$ cat src/rtl/reset_sequencer.sv
// reset_sequencer: ordered release of N_DOM reset domains after PLL lock.
// Handles lock loss, software restart and per-domain ack timeout.
module reset_sequencer #(
   parameter int N_DOM       = 3,
   parameter int HOLD_CYC    = 4,
   parameter int LOCK_CYC    = 8,
   parameter int GAP_CYC     = 2,
   parameter int TIMEOUT_CYC = 16
) (
   input  logic             clk,
   input  logic             rst_n,
   input  logic             pll_locked,
   input  logic             sw_rst_req,
   input  logic [N_DOM-1:0] dom_ack,
   output logic [N_DOM-1:0] dom_rst_n,
   output logic             seq_done,
   output logic             fault,
   output logic [2:0]       state
);

   typedef enum logic [2:0] {
      S_HOLD      = 3'd0,
      S_WAIT_LOCK = 3'd1,
      S_RELEASE   = 3'd2,
      S_GAP       = 3'd3,
      S_RUN       = 3'd4,
      S_FAULT     = 3'd5
   } state_t;

   localparam int MAX_HL = (HOLD_CYC > LOCK_CYC) ? HOLD_CYC : LOCK_CYC;
   localparam int MAX_GT = (GAP_CYC > TIMEOUT_CYC) ? GAP_CYC : TIMEOUT_CYC;
   localparam int MAX_C  = (MAX_HL > MAX_GT) ? MAX_HL : MAX_GT;
   localparam int CNT_W  = $clog2(MAX_C + 1);
   localparam int IDX_W  = (N_DOM > 1) ? $clog2(N_DOM) : 1;

   localparam logic [CNT_W-1:0] HOLD_LAST = CNT_W'(HOLD_CYC - 1);
   localparam logic [CNT_W-1:0] LOCK_LAST = CNT_W'(LOCK_CYC - 1);
   localparam logic [CNT_W-1:0] GAP_LAST  = CNT_W'(GAP_CYC - 1);
   localparam logic [CNT_W-1:0] TMO_LAST  = CNT_W'(TIMEOUT_CYC - 1);
   localparam logic [IDX_W-1:0] IDX_LAST  = IDX_W'(N_DOM - 1);

   logic             lock_m;
   logic             lock_s;
   logic [N_DOM-1:0] ack_m;
   logic [N_DOM-1:0] ack_s;

   state_t           st;
   logic [CNT_W-1:0] cnt;
   logic [CNT_W-1:0] cnt_inc;
   logic [IDX_W-1:0] idx;
   logic [IDX_W-1:0] idx_nx;
   logic             lock_lost;

   always_ff @(posedge clk) begin
      if (!rst_n) begin
         lock_m <= 1'b0;
         lock_s <= 1'b0;
         ack_m  <= '0;
         ack_s  <= '0;
      end else begin
         lock_m <= pll_locked;
         lock_s <= lock_m;
         ack_m  <= dom_ack;
         ack_s  <= ack_m;
      end
   end

   // one shared counter; each state restarts it on entry
   assign cnt_inc = (&cnt) ? cnt : cnt + 1'b1;
   assign idx_nx  = idx + 1'b1;

   assign lock_lost = !lock_s &&
                      (st == S_RELEASE || st == S_GAP || st == S_RUN);

   always_ff @(posedge clk) begin
      if (!rst_n) begin
         st        <= S_HOLD;
         cnt       <= '0;
         idx       <= '0;
         dom_rst_n <= '0;
         seq_done  <= 1'b0;
         fault     <= 1'b0;
      end else if (sw_rst_req && st != S_HOLD) begin
         st        <= S_HOLD;
         cnt       <= '0;
         idx       <= '0;
         dom_rst_n <= '0;
         seq_done  <= 1'b0;
         fault     <= 1'b0;
      end else if (lock_lost) begin
         st        <= S_WAIT_LOCK;
         cnt       <= '0;
         idx       <= '0;
         dom_rst_n <= '0;
         seq_done  <= 1'b0;
      end else begin
         unique case (st)
            S_HOLD: begin
               dom_rst_n <= '0;
               seq_done  <= 1'b0;
               fault     <= 1'b0;
               if (cnt == HOLD_LAST) begin
                  st  <= S_WAIT_LOCK;
                  cnt <= '0;
               end else begin
                  cnt <= cnt_inc;
               end
            end
            S_WAIT_LOCK: begin
               if (!lock_s) begin
                  cnt <= '0;
               end else if (cnt == LOCK_LAST) begin
                  st           <= S_RELEASE;
                  cnt          <= '0;
                  idx          <= '0;
                  dom_rst_n[0] <= 1'b1;
               end else begin
                  cnt <= cnt_inc;
               end
            end
            S_RELEASE: begin
               // timeout outranks an ack landing on the last allowed cycle
               if (cnt == TMO_LAST) begin
                  st        <= S_FAULT;
                  cnt       <= '0;
                  dom_rst_n <= '0;
                  seq_done  <= 1'b0;
                  fault     <= 1'b1;
               end else if (ack_s[idx]) begin
                  cnt <= '0;
                  if (idx == IDX_LAST) begin
                     st       <= S_RUN;
                     seq_done <= 1'b1;
                  end else begin
                     st <= S_GAP;
                  end
               end else begin
                  cnt <= cnt_inc;
               end
            end
            S_GAP: begin
               if (cnt == GAP_LAST) begin
                  st                <= S_RELEASE;
                  cnt               <= '0;
                  idx               <= idx_nx;
                  dom_rst_n[idx_nx] <= 1'b1;
               end else begin
                  cnt <= cnt_inc;
               end
            end
            S_RUN: begin
               seq_done <= 1'b1;
            end
            S_FAULT: begin
               dom_rst_n <= '0;
               seq_done  <= 1'b0;
               fault     <= 1'b1;
            end
            default: begin
               st        <= S_HOLD;
               cnt       <= '0;
               idx       <= '0;
               dom_rst_n <= '0;
               seq_done  <= 1'b0;
               fault     <= 1'b0;
            end
         endcase
      end
   end

   assign state = st;

endmodule

$ cat config.mk
export PLATFORM = asap7
export DESIGN_NAME = reset_sequencer
export DESIGN_NICKNAME = d
export VERILOG_FILES = /design/src/rtl/reset_sequencer.sv
export SDC_FILE = /design/constraint.sdc
export NUM_CORES = 1
export LEC_CHECK = 0
export BUFFER_PORTS_ARGS = -buffer_cell BUFx2_ASAP7_75t_R
export CORE_AREA = 1 1 7.4 7.6
export CORNER = TC
export CTS_BUF_LIST = BUFx4_ASAP7_75t_R BUFx8_ASAP7_75t_R BUFx16f_ASAP7_75t_R
export CTS_CLUSTER_DIAMETER = 15
export DETAILED_ROUTE_END_ITERATION = 10
export DIE_AREA = 0 0 8.4 8.6
export PLACE_DENSITY = 0.75
export RECOVER_POWER = 100
export SLEW_MARGIN = 20
export SYNTH_ARGS = -nofsm -noshare
export SYNTH_HDL_FRONTEND = slang
export SYNTH_SLANG_ARGS = --single-unit
$ cat constraint.sdc
# times in ps, capacitances in fF
create_clock -name clk -period 310 [get_ports clk]
set_clock_uncertainty 10 [all_clocks]
set_input_delay 15.5 -clock clk [delete_from_list [all_inputs] [get_ports clk]]
set_output_delay 15.5 -clock clk [all_outputs]
set_load 0.5 [all_outputs]
==> run_results.csv, run 1 <==
group,metric,value,unit
run_status,status,"complete, no violations",
floorplan,num_rows,24,
timing,worst_pin_slew,72.98,ps
global_route,grt_pass1_vias,1522,
power,pwr-share-seq,43.2,%
power,switchingPower,70.51,uW
setup_path,crit_top_cell,"OA211x2",
clocking,clk_path_buf_depth,2,
setup_path,cp_slowest_cell,"DFFHQNx1",
timing,hold_viol,0,
setup_path,worstPathCellList,"NOR3x2 > AND4x1 > OR3x2 > OA211x2 > OA211x2 > OA21x2",
power,peakVddDrop,0.002191,V
synthesis,synth_comb_area_leader,"simple AND/OR/NAND/NOR gates",
place,dpl.hpwl,295.1,microns
clocking,postCtsSetupRepairBufs,0,
floorplan,chipHeight,8.600,microns
min_path,hp-class,"input pin to flop",
synthesis,synth.distinct_cells,34,
synthesis,synth_warnings,1,
synthesis,synth_seq_cells,23,
detailed_routing,via_per_inst,6.463,
clocking,insertion_delay,55,ps
synthesis,synth_compound_area_share,28.46,%
clocking,clock-root-buffer,"BUFx4",
synthesis,synth_xor_area_share,0,%
detailed_routing,drt-wirelength-per-cell,1.533,microns
timing,rsz0062_at_grt,"false",
detailed_routing,ant_nets,0,
setup_path,cp_max_fo,7,
power,p_comb_share,27.9,%
floorplan,initial_core_util,51.73,%
detailed_routing,drc,0,
power,switching_share,29.23,%
cells_and_area,final_util,61.12,%
synthesis,synth_nets,185,
global_route,grt_pass1_wl,660,microns
synthesis,netlist_instances,178,
global_route,grt.overflow.total,0,
setup_path,worst-path-buf-inv,0,
timing,relSlewSlack,77.19,%
power,p_leak,25.19,nW
setup_path,crit_arrival,342,ps
floorplan,die_x,8.400,microns
setup_path,cp-start-kind,"flop",
place,place.gp.congestion,0.4957,
setup_path,crit_path_max_incr_delay,85,ps
synthesis,syn_avg_cell_area,0.1200,sq um
timing,fin_crit_sh,95.47,%
timing,slew_viol_final,0,
floorplan,dieArea,72.24,sq um
power,p_per_area,9557,nW/um^2
timing,min_period,296.0,ps
setup_path,critPathRequiredTime,356,ps
cells_and_area,final_nets,217,
clocking,h-tree-depth,1,
synthesis,synth-adder-area-share,0.6143,%
timing,fmax,3379,MHz
setup_path,crit_family,"compound AO/OA/AOI/OAI gates",
timing,fin_tns_setup,0,ps
synthesis,synthSimpleGateAreaFrac,29.97,%
global_route,grt_start_max_net_pins,15,
cells_and_area,stdcell_area,25.24,sq um
synthesis,synth_area,21.36,sq um
global_route,track_usage,7.150,%
cells_and_area,area_delta_synth_final,18.16,%
detailed_routing,routed_wl,394,microns
cells_and_area,drive_above_1_share,44.98,%
cells_and_area,n_antenna_cell,0,
clocking,cts_made_buffers,3,
synthesis,yosysSeqAreaShare,31.40,%
detailed_routing,drt_pass1_iterations,3,
timing,finalSetupViolCount,0,
power,clkPwrFrac,28.9,%
setup_path,worstSetupEndpointType,"flop",
power,p_int,170.7,uW
floorplan,core_area,41.29,sq um
floorplan,io_pins,15,
clocking,clk_pin_slew,28,ps
clocking,cts_tree,"built",
place,dpl_cell_area,23.56,sq um
run,maxCapViolCount,0,
setup_path,critPathKind,"flop to flop",
detailed_routing,vias,1661,
clocking,cts_sinks,23,
detailed_routing,first_iter_violations,55,
place,portBuffers,14,
-- power groups by stage --
stage | clock [mW] | combinational (mW) | sequential (mW)
3_3_place_gp | 0 | 0.0631 | 0.108
3_5_place_dp | 0 | 0.0638 | 0.108
6_report | 0.0697 | 0.0672 | 0.104
4_1_cts | 0.0707 | 0.0671 | 0.104
5_1_grt | 0.0725 | 0.0698 | 0.105
2_1_floorplan | 0 | 0.0636 | 0.102
-- repair_timing --
item                      4_1_cts  5_1_grt
hold buffers                   15        0
hold endpoints to repair       13        0
gates resized for setup         0        0
-- through the flow --
stage	setup WS (ps)	instances	power, mW	hold WS, ps
2_1_floorplan	35.50	178	0.1651	11.55
3_3_place_gp	18.14	238	0.1709	28.05
3_5_place_dp	15.35	238	0.1719	28.40
4_1_cts	15.71	257	0.2421	1.009
5_1_grt	10.93	257	0.2472	4.031
6_report	14.04	257	0.2412	1.787
-- cell usage in the layout, fill, tap and decap left out, types with 2 or more instances in the layout --
cell / Yosys / routed
NOR2x1: 8 / 8
NAND2x1: 13 / 13
AO22x1: 2 / 2
BUFx3: 2 / 9
AO21x1: 14 / 14
AOI21x1: 5 / 5
NAND2x2: 2 / 2
AND2x2: 18 / 18
OA21x2: 9 / 9
OAI21x1: 3 / 3
BUFx4: 0 / 3
OR3x1: 8 / 8
INVx1: 19 / 21
AND3x1: 7 / 7
OR2x2: 4 / 4
AND3x2: 2 / 2
OA211x2: 10 / 10
OAI22x1: 2 / 2
DFFHQNx1: 23 / 23
AOI211x1: 3 / 3
AO32x1: 2 / 2
BUFx2: 7 / 30
-- sequential cells by signal, indices dropped and copies added (netlist names) --
name       count
cnt            5
ack_m          3
ack_s          3
dom_rst_n      3
state          3
idx            2
fault          1
lock_m         1
lock_s         1
seq_done       1
-- per-layer routing --
metal  GRT usage [%]  wire length (microns)  share of wire (%)  up-vias
M7                 0                      0                  0        -
M6                 0                      0                  0        0
M5             1.577                      5                1.3        0
M4             2.485                     40                 10        9
M3             15.43                    208                 53      102
M2             14.84                    140                 36      880
M1                 -                      -                  -      670
-- worst register-to-register path, stage by stage (launching register included) --
cell,delay (ps)
DFFHQNx1,85
NOR3x2,38
AND4x1,26
OR3x2,37
OA211x2,42
OA211x2,37
OA21x2,24
-- path summary, 6_finish.rpt --
path	from	end	slack [ps]	cells after the start
min reg2reg	dom_rst_n[2]	dom_rst_n[2]	42	1
max	cnt[2]	state[0]	14	6
min	rst_n	cnt[0]	2	4
max reg2reg	cnt[2]	state[0]	14	6
-- kinds of logic (layout without fill, tap and decap cells) --
logic type / Yosys count / after routing
adders and majority gates: 1 / 1
buffers and inverters: 33 / 64
DFF: 23 / 23
AOI/OAI and AO/OA: 53 / 53
and+or+nand+nor: 68 / 68
-- synth_stat cells (all sizes together) --
cell type  count  area share (%)
AO21          14             5.7
AND4           1            0.48
BUF           12             5.1
AND5           1            0.55
OA211         10             5.5
AO31           1             1.1
AO32           2             1.1
AO22           2             1.2
NAND2         15             6.7
NOR2           8             3.3
AND3           9             3.8
AO221          1            0.68
NOR3           1             1.4
OR2            4             1.6
INV           21             4.4
OR4            2             1.0
OA21           9             4.3
AOI211         3             2.5
OA33           1            0.68
AND2          18             7.4
MAJ            1            0.61
DFFHQN        23              31
OAI21          3             1.6
AOI21          5             2.7
OR3            9             3.8
OAI22          2             1.4
-- final cells by class --
class                           instances  area (sq um)
Fill cell                             220         16.05
Tap cell                               48         1.400
Timing Repair Buffer                   39         2.974
Inverter                               21        0.9185
Clock buffer                            4        0.6269
Multi-Input combinational cell        122         12.61
Sequential cell                        23         6.707
No activity file was read; power rests on OpenSTA's default activity.
==> run 2: changes to the inputs <==
- ABC_AREA: not set -> 0
- CORE_AREA: 1 1 7.4 7.6 -> 1 1 9.6 9.8
- DIE_AREA: 0 0 8.4 8.6 -> 0 0 10.6 10.8
- PLACE_DENSITY: 0.75 -> 0.48
==> run_results.csv, run 2 (same netlist as run 1, synthesis figures left out) <==
group,metric,value,unit
clocking,cts-resized-gates,0,
power,switchingPower,69.48,uW
clocking,postCtsSetupRepairBufs,0,
detailed_routing,via_per_inst,5.804,
cells_and_area,area_delta_synth_final,21.64,%
timing,fin_crit_sh,95.21,%
floorplan,die_x,10.60,microns
clocking,clk_path_buf_depth,2,
cells_and_area,regMostFlops,"cnt",
min_path,hp-class,"input pin to flop",
detailed_routing,route.m4.wl,35,microns
detailed_routing,wl_m3,204,microns
run_status,status,"complete, no violations",
timing,hold_viol,0,
setup_path,crit_arrival,340,ps
min_path,min_path_cells,3,
clocking,insertion_delay,55,ps
timing,finalSetupViolCount,0,
setup_path,reg2reg_depth,6,
cells_and_area,n_antenna_cell,0,
floorplan,core_area,73.72,sq um
setup_path,critPathRequiredTime,355,ps
cells_and_area,largest_register_ffs,5,
clocking,h-tree-depth,1,
detailed_routing,drt_pass1_iterations,3,
global_route,grt_pass1_wl,708,microns
setup_path,worst-path-buf-inv,0,
detailed_routing,drc,0,
cells_and_area,stdcell_count,276,
global_route,grt.overflow.total,0,
cells_and_area,drive_above_1_share,46.23,%
place,portBuffers,14,
clocking,hold_buffers,14,
clocking,cts_tree,"built",
global_route,track_usage,4.934,%
place,place.gp.congestion,0.5072,
clocking,clk_pin_slew,28,ps
setup_path,cp_slowest_cell,"DFFHQNx1",
setup_path,cp.depth,6,
power,peakVddDrop,0.001811,V
cells_and_area,final_nets,220,
clocking,clock-root-buffer,"BUFx4",
power,p_leak,26.04,nW
power,clkPwrFrac,29.0,%
detailed_routing,drt-m2-wl,183,microns
place,dpl.hpwl,325.6,microns
cells_and_area,layout_common_cells,"31 x BUFx2, 23 x DFFHQNx1, 19 x INVx1",
setup_path,crit_family,"simple AND/OR/NAND/NOR gates",
setup_path,cp-start-kind,"flop",
clocking,cts_made_buffers,3,
detailed_routing,ant_nets,0,
cells_and_area,fillers,383,
setup_path,cp_max_fo,7,
global_route,grt_start_max_net_pins,17,
setup_path,critPathKind,"flop to flop",
timing,relSlewSlack,70.49,%
detailed_routing,vias,1602,
cells_and_area,final_common_cell,"BUFx2",
global_route,grt_pass1_vias,1498,
floorplan,num_rows,32,
power,p_per_area,9234,nW/um^2
detailed_routing,routed_wl,429,microns
floorplan,dieArea,114.5,sq um
detailed_routing,drt-wirelength-per-cell,1.554,microns
floorplan,io_pins,15,
timing,slew_viol_final,0,
power,switching_share,28.96,%
setup_path,crit_path_max_incr_delay,83,ps
setup_path,worstPathCellList,"AND3x2 > AND3x2 > OR4x1 > OA211x2 > OA211x2 > OA21x2",
power,p_comb_share,27.8,%
power,pwr-share-seq,43.2,%
place,place_inst,258,
timing,min_period,295.2,ps
floorplan,initial_core_util,28.98,%
timing,rsz0062_at_grt,"false",
timing,fmax,3388,MHz
timing,worst_pin_slew,94.43,ps
floorplan,chipHeight,10.80,microns
setup_path,worstSetupEndpointType,"flop",
clocking,cts_sinks,23,
timing,fin_tns_setup,0,ps
run,maxCapViolCount,0,
detailed_routing,first_iter_violations,52,
power,p_int,170.4,uW
cells_and_area,final_util,35.25,%
==> run 2: worst paths after layout <==
path / start / end / slack, ps
setup reg to reg: cnt[2] / state[0] / 15
setup / recovery: cnt[2] / state[0] / 15
hold / removal: rst_n / lock_s / 0.9
hold reg to reg: dom_rst_n[2] / dom_rst_n[2] / 43
==> run 2: per-layer routing <==
| layer | share of wire (%) | global-route usage [%] | vias to the layer above |
|---|---|---|---|
| M7 | 0 | 0 | - |
| M5 | 1.4 | 1.095 | 0 |
| M3 | 48 | 9.700 | 67 |
| M1 | - | - | 677 |
| M2 | 43 | 11.65 | 850 |
| M4 | 8.2 | 1.497 | 8 |
| M6 | 0 | 0 | 0 |
==> run 2: metrics by stage <==
step	instance area [sq um]	worst slack, ps	total power, mW	hold WS, ps
finish	25.98	14.84	0.2399	0.8993
global route	25.98	7.279	0.2476	0.9877
CTS	26.08	15.30	0.2420	2.003
detailed placement	24.44	15.42	0.1724	28.21
global placement	24.44	16.81	0.1729	28.06
floorplan	21.36	35.50	0.1651	11.55
==> run 2: area by class of cell <==
cell class	count	area, sq um	area share, %
Tap cell	64	1.866	7.183
Timing Repair Buffer	42	3.281	12.63
Sequential cell	23	6.707	25.81
Multi-Input combinational cell	122	12.55	48.32
Clock buffer	4	0.6269	2.413
Inverter	21	0.9477	3.648
==> run 2: tightest hold or removal path, delay by kind of cell <==
kind                   cells  cell delay, ps
AND/OR/NAND/NOR            1              24
buffers and inverters      2              42
==> run 2: power by group through the flow <==
stage | registers (mW) | clock network [mW] | logic (mW)
after floorplan | 0.102 | 0 | 0.0636
after global placement | 0.107 | 0 | 0.0656
after detailed placement | 0.107 | 0 | 0.0649
after CTS | 0.104 | 0.0705 | 0.0678
after global routing | 0.104 | 0.0734 | 0.0702
final | 0.104 | 0.0696 | 0.0667
==> run 3: changes to the inputs <==
- clock period: 310 -> 300 ps (I/O delays scaled with it)
==> run_results.csv, run 3 (same netlist as run 1, synthesis figures left out) <==
group,metric,value,unit
timing,fmax,3426,MHz
clocking,cts_tree,"built",
setup_path,crit_path_max_incr_delay,82,ps
power,peakVddDrop,0.002094,V
setup_path,r2r_setup_slack,8,ps
setup_path,critPathKind,"flop to flop",
timing,fin_tns_setup,0,ps
place,place.gp.congestion,0.5256,
clocking,clk_path_buf_depth,2,
floorplan,die_x,10.60,microns
floorplan,initial_core_util,28.98,%
setup_path,cp_slowest_cell,"DFFHQNx2",
timing,worst_pin_slew,57.34,ps
timing,fin_crit_sh,97.29,%
clocking,cts_made_buffers,3,
cells_and_area,regMostFlops,"cnt",
floorplan,chipHeight,10.80,microns
setup_path,r2r_start,"cnt[2]",
global_route,grt_pass1_vias,1565,
floorplan,io_pins,15,
run,maxCapViolCount,0,
setup_path,cp-start-kind,"flop",
setup_path,worstSetupEndpointType,"flop",
power,p_per_area,9542,nW/um^2
timing,hold_viol,0,
setup_path,cp-startpoint,"cnt[2]",
cells_and_area,final_nets,227,
setup_path,endpoint,"state[0]",
cells_and_area,n_antenna_cell,0,
global_route,grt_pass1_wl,723,microns
clocking,insertion_delay,55,ps
detailed_routing,ant_nets,0,
cells_and_area,layout_common_cells,"30 x BUFx2, 22 x DFFHQNx1, 20 x INVx1",
detailed_routing,routed_wl,430,microns
global_route,grt.overflow.total,0,
setup_path,cp_max_fo,7,
cells_and_area,drive_above_1_share,48.40,%
global_route,track_usage,5.019,%
setup_path,timing.rr.end,"state[0]",
clocking,h-tree-depth,1,
timing,min_period,291.9,ps
clocking,clock-root-buffer,"BUFx4",
detailed_routing,drt_pass1_iterations,2,
floorplan,num_rows,32,
detailed_routing,first_iter_violations,33,
timing,slew_viol_final,0,
global_route,grt_start_max_net_pins,17,
place,portBuffers,14,
run_status,status,"complete, no violations",
cells_and_area,final_common_cell,"BUFx2",
place,dpl.hpwl,328.5,microns
min_path,hp-start,"rst_n",
min_path,hp-class,"input pin to flop",
clocking,clk_pin_slew,28,ps
setup_path,crit_arrival,337,ps
setup_path,worstPathCellList,"AND3x2 > AND3x2 > OR4x1 > OA211x2 > OA211x2 > OA21x2",
timing,relSlewSlack,82.08,%
detailed_routing,drc,0,
timing,finalSetupViolCount,0,
cells_and_area,largest_register_ffs,5,
timing,rsz0062_at_grt,"false",
detailed_routing,via_per_inst,5.728,
cells_and_area,area_delta_synth_final,24.84,%
power,report.power.total,254.5,uW
floorplan,core_area,73.72,sq um
detailed_routing,drt-wirelength-per-cell,1.519,microns
floorplan,dieArea,114.5,sq um
clocking,cts_sinks,23,
setup_path,reg2reg_depth,6,
power,p_leak,27.33,nW
detailed_routing,vias,1621,
setup_path,critPathRequiredTime,345,ps
run 3: metal layers:
metal,vias up,track usage (%),wire (microns)
M1,690,-,-
M2,849,11.84,186
M3,74,9.728,203
M4,8,1.390,32
M5,0,1.435,7
M6,0,0,0
M7,-,0,0
run 3: worst min path at each step:
stage                to  slack (ps)  cells past startpoint
4_1_cts          lock_s           1                      3
3_3_place_gp   ack_m[1]          28                      2
5_1_grt          lock_s         0.4                      3
3_5_place_dp     lock_m          28                      2
6_report         lock_s         0.7                      3
2_1_floorplan  ack_m[0]          11                      1
run 3: power by group:
| part | leakage, nW | switching [mW] | total, mW | internal, mW |
|---|---|---|---|---|
| Clock | 0.870 | 0.0310 | 0.0717 | 0.0407 |
| Sequential | 5.16 | 0.00447 | 0.104 | 0.0991 |
| Combinational | 21.3 | 0.0376 | 0.0791 | 0.0414 |
run 3: final cells by class:
class                   instances  area (sq um)
inverters                      21        0.9331
flip-flops and latches         23         6.721
clock buffers                   4        0.6269
repair buffers                 49         3.907
well taps                      64         1.866
fillers                       358         47.05
multi-input cells             122         12.61
run 3: critical path: cells and delay by family (launching register included):
family,cells,cell delay [ps]
compound gates,3,100
flops,1,82
simple gates,3,100
run 3: stage by stage:
step / utilization [%] / instances / hold WS [ps] / area, sq um / setup WS (ps)
after CTS: 36.29 / 283 / 0.9711 / 26.75 / 5.394
after global placement: 34.06 / 265 / 27.59 / 25.11 / 9.473
after floorplan: - / 178 / 11.05 / 21.36 / 25.50
after global routing: 36.17 / 283 / 0.3804 / 26.67 / 3.781
final: 36.17 / 283 / 0.7254 / 26.67 / 8.141
after detailed placement: 34.06 / 265 / 27.82 / 25.11 / 6.977
run 3: repair_timing:
item | in CTS | in global routing
hold endpoints to repair | 13 | 0
endpoints found under the setup margin | 0 | 1
hold buffers | 14 | 0
setup buffers | 0 | 0
gates resized for setup | 0 | 1
